===== src/rtl/load_store_unit_pkg.sv =====
// rtl/load_store_unit_pkg.sv - shared encodings and alignment helper for the load/store unit
package load_store_unit_pkg;

    localparam int CPU_ADDR_WIDTH = 32;
    localparam int CPU_DATA_WIDTH = 32;

    typedef enum logic [1:0] {
        CMD_IDLE  = 2'b00,
        CMD_BYTE  = 2'b01,
        CMD_HWORD = 2'b10,
        CMD_WORD  = 2'b11
    } lsu_cmd_e;

    typedef enum logic {
        ST_IDLE = 1'b0,
        ST_BUS  = 1'b1
    } lsu_state_e;

    function automatic logic is_misaligned(input lsu_cmd_e cmd, input logic [1:0] off);
        case (cmd)
            CMD_HWORD: return off[0];
            CMD_WORD:  return off != 2'b00;
            default:   return 1'b0;
        endcase
    endfunction

endpackage


===== src/rtl/lsu_lane_mux.sv =====
// rtl/lsu_lane_mux.sv - big-endian byte-lane placement for stores and extraction for loads
module lsu_lane_mux
    import load_store_unit_pkg::*;
(
    input  lsu_cmd_e    st_cmd,
    input  logic [1:0]  st_off,
    input  logic [31:0] wdata,
    output logic [3:0]  be,
    output logic [31:0] placed,
    input  lsu_cmd_e    ld_cmd,
    input  logic [1:0]  ld_off,
    input  logic [31:0] brdata,
    output logic [31:0] rdata
);

    always_comb begin
        be     = 4'b0000;
        placed = '0;
        case (st_cmd)
            CMD_BYTE: begin
                be     = 4'b1000 >> st_off;
                placed = {4{wdata[7:0]}};
            end
            CMD_HWORD: begin
                be     = st_off[1] ? 4'b0011 : 4'b1100;
                placed = {2{wdata[15:0]}};
            end
            CMD_WORD: begin
                be     = 4'b1111;
                placed = wdata;
            end
            default: ;
        endcase
    end

    // Byte offset 0 lives in the most significant lane.
    always_comb begin
        rdata = '0;
        case (ld_cmd)
            CMD_BYTE: begin
                case (ld_off)
                    2'd0:    rdata = {24'd0, brdata[31:24]};
                    2'd1:    rdata = {24'd0, brdata[23:16]};
                    2'd2:    rdata = {24'd0, brdata[15:8]};
                    default: rdata = {24'd0, brdata[7:0]};
                endcase
            end
            CMD_HWORD: rdata = ld_off[1] ? {16'd0, brdata[15:0]} : {16'd0, brdata[31:16]};
            CMD_WORD:  rdata = brdata;
            default:   rdata = '0;
        endcase
    end

endmodule


===== src/rtl/load_store_unit.sv =====
// rtl/load_store_unit.sv - single-outstanding LSU responder driving a req/ack data bus
module load_store_unit
    import load_store_unit_pkg::*;
#(
    parameter int ADDR_WIDTH = CPU_ADDR_WIDTH,
    parameter int TIMEOUT    = 256
)
(
    input  logic                  clk,
    input  logic                  nrst,
    input  logic [ADDR_WIDTH-1:0] lsu_addr,
    input  logic [31:0]           lsu_wdata,
    input  logic [1:0]            lsu_cmd,
    input  logic                  lsu_rnw,
    output logic [31:0]           lsu_rdata,
    output logic                  lsu_busy,
    output logic                  lsu_err_align,
    output logic                  lsu_err_bus,
    output logic [ADDR_WIDTH-1:0] o_baddr,
    output logic [31:0]           o_bwdata,
    output logic [3:0]            o_bbe,
    output logic                  o_brnw,
    output logic                  o_breq,
    input  logic [31:0]           i_brdata,
    input  logic                  i_back,
    input  logic                  i_berr
);

    localparam int CW = (TIMEOUT > 0) ? $clog2(TIMEOUT + 1) : 1;
    localparam logic [CW-1:0] TO_LAST = CW'((TIMEOUT > 0) ? TIMEOUT - 1 : 0);

    lsu_state_e    state, next_state;
    lsu_cmd_e      cmd, ld_cmd;
    logic [1:0]    ld_off;
    logic [CW-1:0] to_cnt;
    logic          start, misaligned, timed_out, fail;
    logic [3:0]    req_be;
    logic [31:0]   req_wdata, ld_data;

    assign cmd        = lsu_cmd_e'(lsu_cmd);
    assign misaligned = is_misaligned(cmd, lsu_addr[1:0]);
    assign start      = (state == ST_IDLE) && (cmd != CMD_IDLE);
    assign timed_out  = (TIMEOUT != 0) && (to_cnt == TO_LAST);
    assign fail       = (state == ST_BUS) && (i_berr || timed_out);
    // Combinational so the pipeline stalls in the very cycle the command appears.
    assign lsu_busy   = start || (state == ST_BUS);

    lsu_lane_mux u_lane_mux (
        .st_cmd (cmd),
        .st_off (lsu_addr[1:0]),
        .wdata  (lsu_wdata),
        .be     (req_be),
        .placed (req_wdata),
        .ld_cmd (ld_cmd),
        .ld_off (ld_off),
        .brdata (i_brdata),
        .rdata  (ld_data)
    );

    always_ff @(posedge clk or negedge nrst) begin
        if (!nrst) state <= ST_IDLE;
        else       state <= next_state;
    end

    always_comb begin
        next_state = state;
        case (state)
            ST_IDLE: if (start && !misaligned) next_state = ST_BUS;
            ST_BUS:  if (i_back || i_berr || timed_out) next_state = ST_IDLE;
            default: next_state = ST_IDLE;
        endcase
    end

    always_ff @(posedge clk or negedge nrst) begin
        if (!nrst) begin
            lsu_rdata     <= '0;
            lsu_err_align <= 1'b0;
            lsu_err_bus   <= 1'b0;
            o_baddr       <= '0;
            o_bwdata      <= '0;
            o_bbe         <= 4'b0000;
            o_brnw        <= 1'b0;
            o_breq        <= 1'b0;
            to_cnt        <= '0;
            ld_cmd        <= CMD_IDLE;
            ld_off        <= 2'b00;
        end else begin
            lsu_err_align <= 1'b0;
            lsu_err_bus   <= 1'b0;
            if (start) begin
                if (misaligned) begin
                    lsu_err_align <= 1'b1;
                end else begin
                    o_baddr  <= {lsu_addr[ADDR_WIDTH-1:2], 2'b00};
                    o_brnw   <= lsu_rnw;
                    o_bbe    <= req_be;
                    o_bwdata <= req_wdata;
                    o_breq   <= 1'b1;
                    to_cnt   <= '0;
                    ld_cmd   <= cmd;
                    ld_off   <= lsu_addr[1:0];
                end
            end else if (state == ST_BUS) begin
                // Error wins over a simultaneous ack.
                if (fail) begin
                    o_breq      <= 1'b0;
                    lsu_rdata   <= '0;
                    lsu_err_bus <= 1'b1;
                end else if (i_back) begin
                    o_breq <= 1'b0;
                    if (o_brnw) lsu_rdata <= ld_data;
                end else begin
                    to_cnt <= to_cnt + 1'b1;
                end
            end
        end
    end

endmodule


===== config.mk =====
export PLATFORM = asap7
export DESIGN_NAME = load_store_unit
export DESIGN_NICKNAME = d
export VERILOG_FILES = /design/src/rtl/load_store_unit_pkg.sv /design/src/rtl/lsu_lane_mux.sv /design/src/rtl/load_store_unit.sv
export SDC_FILE = /design/constraint.sdc
export NUM_CORES = 1
export LEC_CHECK = 0
export BUFFER_PORTS_ARGS = -buffer_cell BUFx2_ASAP7_75t_R
export CAP_MARGIN = 20
export CORE_MARGIN = 0.5
export CORE_UTILIZATION = 50
export CORNER = TC
export DETAILED_ROUTE_END_ITERATION = 10
export PLACE_DENSITY = 0.78
export SLEW_MARGIN = 20
export SYNTH_ARGS = -nofsm -noshare
export SYNTH_HDL_FRONTEND = slang
export SYNTH_SLANG_ARGS = --single-unit

===== constraint.sdc =====
# times in ps, capacitances in fF
create_clock -name clk -period 432 [get_ports clk]
set_input_delay 43.2 -clock clk [delete_from_list [all_inputs] [get_ports clk]]
set_output_delay 43.2 -clock clk [all_outputs]
set_load 0.5 [all_outputs]

==> results.md <==
- M4 WL: 308 um
- DR vias/cell: around 6.8
- CTS Buf Count: 17
- Syn Inst Count: 661
- Area growth syn-to-layout: 33.14%
- Clk_skew: between 7 and 8 ps
- Max stage delay cell, worst path: DFFASRHQNx1
- Worst setup margin: around 70 ps
- Routability-driven placement congestion ratio: 0.5598
- Full die area: between 200 and 250 um^2
- Drt wl/cell: about 1.9 um
- Largest stage delay on the critical path: just under 100 ps
- Overall power: 0.001309 W
- Die height: about 14 um
- Max VDD drop: between 2 and 3 mV
- First DRT Iteration DRCs: between 200 and 300
- Total grt overflow: 0
- # port buffers: slightly above 200
- Syn Area/Cell: 0.1370 um^2
- Final Hold Vio Count: 0
- H-tree level count: 4
- Critical path class: reg -> reg
- Drt pass-1 iters: 5
- CP Data Required Time: 496 ps
- Worst Hold Class: in -> reg
- Final Instance Area: between 100 and 150 um^2
- Post-synth top flop: DFFASRHQNx1
- WL M2: around 710 um
- Final Critical Period: roughly 360 ps
- Mapped Area: ~90 um^2
- CP max FO: 39
- TritonCTS Sinks: ~120
- Startpoint Class: register
- Clk root buf: BUFx4
- Vias: roughly 8000
- WL M3: 1059 um
- First-pass GRT wire length: 3347 um
- Ys Warns: 1
- Antenna Cells: 0
- Fill count: roughly 960
- Status: completed
- #FFs+latches synth: around 120
- Leak: 83.37 nW
- Final setup fails: 0
- Drt total wl: ~2200 um
- Hold Crit Endpoint: lsu_rdata[13]
- Pwr dens: 10860 nW/um^2
- Vias in the first global route: 7092
- Die W: between 10 and 15 um
- Cell variety after synth: 33
- Worst hold margin: around 2.4 ps
- Crit. End Element: register
- Rel. slew slack: 0.5433
- Clock transition at the registers of the reported paths: approximately 15 ps
- Worst hold stages: 4
- Worst-path cell chain: NAND2x1, AO21x2, BUFx3, AO21x1
- Setup TNS: 0 ps
- Max Slew Vio Count: 0
- Actual slew at the worst max-slew pin: 146.1 ps
- Final Net Count: around 1100
- Site Rows: roughly 50
- Cells on worst reg2reg path: 4
- Pre-CTS setup slack: around 74 ps
- Core Region: 177.2 um^2
- RSZ-0062 raised after global routing: no
- Post-synth ARST share: 1.000
- Share of cells above drive strength 1: 0.4157
- Gr usage total: 0.1242
- Worst-Skew Late Latency: ~85 ps
- CTS tree: done
- Max-Cap Viols: 0
- Placement Cell Area: around 110 um^2
- RR Startpoint: state
- Fin crit share: 0.8373
- Critical path arrival: approximately 430 ps
- # IOs: approximately 210
- Reg2reg end: o_baddr[28]
- Hold path start: i_brdata[13]
- Pin count of the biggest net entering global routing: 57
- F_max: between 2 and 3 GHz
- Number of routed nets with antenna violations: 0
- Flop2flop setup slack: 70 ps
- Initial Util: 0.5111
- Maximum root-to-sink buffer count: 2
- Post-DP HPWL: between 1500 and 2000 um
- Seq/Total Area, Yosys: 0.4856
- DRC viols: 0
## final cells by class
type / count / area (um^2) / share of cell area
tap: 98 / 2.858 / 0.02370
multi-input combinational: 370 / 37.25 / 0.3090
tie: 118 / 5.161 / 0.04281
inverter: 123 / 5.438 / 0.04511
clock inverter: 14 / 1.283 / 0.01064
clock buffer: 18 / 3.543 / 0.02939
timing repair buffer: 285 / 21.05 / 0.1746
sequential: 116 / 43.97 / 0.3647
## registers in the layout, indices dropped and copies added, names as in the netlist
register and cells:
o_bwdata 32, o_bbe 4, o_baddr 30, lsu_rdata 32, to_cnt 9, o_breq 1, ld_cmd 2, o_brnw 1
lsu_err_bus 1, state 1, lsu_err_align 1, ld_off 2
## layout by cell type (no fill, tap or decap), types with 10 or more instances in the layout
cell         count
AND2x2          53
AND3x1          34
AO21x1          86
AO221x1         24
AO32x1          26
BUFx10          16
BUFx2          274
DFFASRHQNx1    116
INVx1          122
NAND2x1         16
OA211x2         12
OA21x2          39
OAI21x1         10
OR3x1           22
TIEHIx1        116
## cells by family after synthesis
| family | count (synthesis) | synth area share |
|---|---|---|
| AOI/OAI and AO/OA | 220 | 0.2607 |
| other | 2 | 0.0009660 |
| and+or+nand+nor | 150 | 0.1505 |
| buffers and inverters | 173 | 0.1022 |
| DFF | 116 | 0.4856 |
## per-layer routing
metal	part of all wire	GRT usage
M2	0.33	0.2908
M3	0.49	0.2494
M4	0.14	0.03419
M5	0.039	0.03653
M6	0	0
M7	0	0
## worst max-delay path: cells and delay by family, from the launching register on
kind | cells | cell delay (ps)
buffers and inverters | 1 | 63
DFF | 1 | 97
AOI/OAI and AO/OA | 2 | 100
and+or+nand+nor | 1 | 63
## how the worst max path moves through the flow
| stage | start | end | slack (ps) | cells after the start |
|---|---|---|---|---|
| after floorplan | to_cnt[1] | lsu_rdata[12] | 121 | 7 |
| after global placement | to_cnt[1] | lsu_rdata[12] | 78 | 5 |
| after detailed placement | to_cnt[1] | lsu_rdata[13] | 74 | 5 |
| after CTS | to_cnt[1] | lsu_rdata[13] | 75 | 5 |
| after global routing | state | o_baddr[30] | 64 | 4 |
| final | state | o_baddr[28] | 70 | 4 |
## stage by stage
stage | cells | utilization
floorplan | 777 | -
global placement | 1040 | 0.6244
detailed placement | 1040 | 0.6244
CTS | 1133 | 0.6768
global route | 1142 | 0.6805
finish | 1142 | 0.6805
## power breakdown
group	internal (W)	leakage [nW]	switching, W	total [W]
combinational	0.000266	57.5	0.000243	0.000509
clock	0.000186	6.80	0.000151	0.000337
sequential	0.000404	19.0	0.0000595	0.000463
## synth_stat cells (6+ instances only)
cell type / number / area share
INVx1: 122 / 0.059
DFFASRHQNx1: 116 / 0.49
AO21x1: 87 / 0.084
AND2x2: 53 / 0.051
BUFx2: 46 / 0.037
OA21x2: 39 / 0.044
AND3x1: 34 / 0.033
AO32x1: 26 / 0.033
AO221x1: 24 / 0.039
OR3x1: 22 / 0.021
NAND2x1: 16 / 0.015
OA211x2: 12 / 0.015
OAI21x1: 10 / 0.013
AO22x1: 9 / 0.013
NOR2x1: 8 / 0.0077
AOI21x1: 7 / 0.0090
OR2x2: 6 / 0.0058
## timing repair
item,CTS,global route
hold buffers,61,9
setup buffers,0,0
endpoints found under the hold margin,106,9
resized for setup,0,0
No activity file was read; power rests on OpenSTA's default activity.
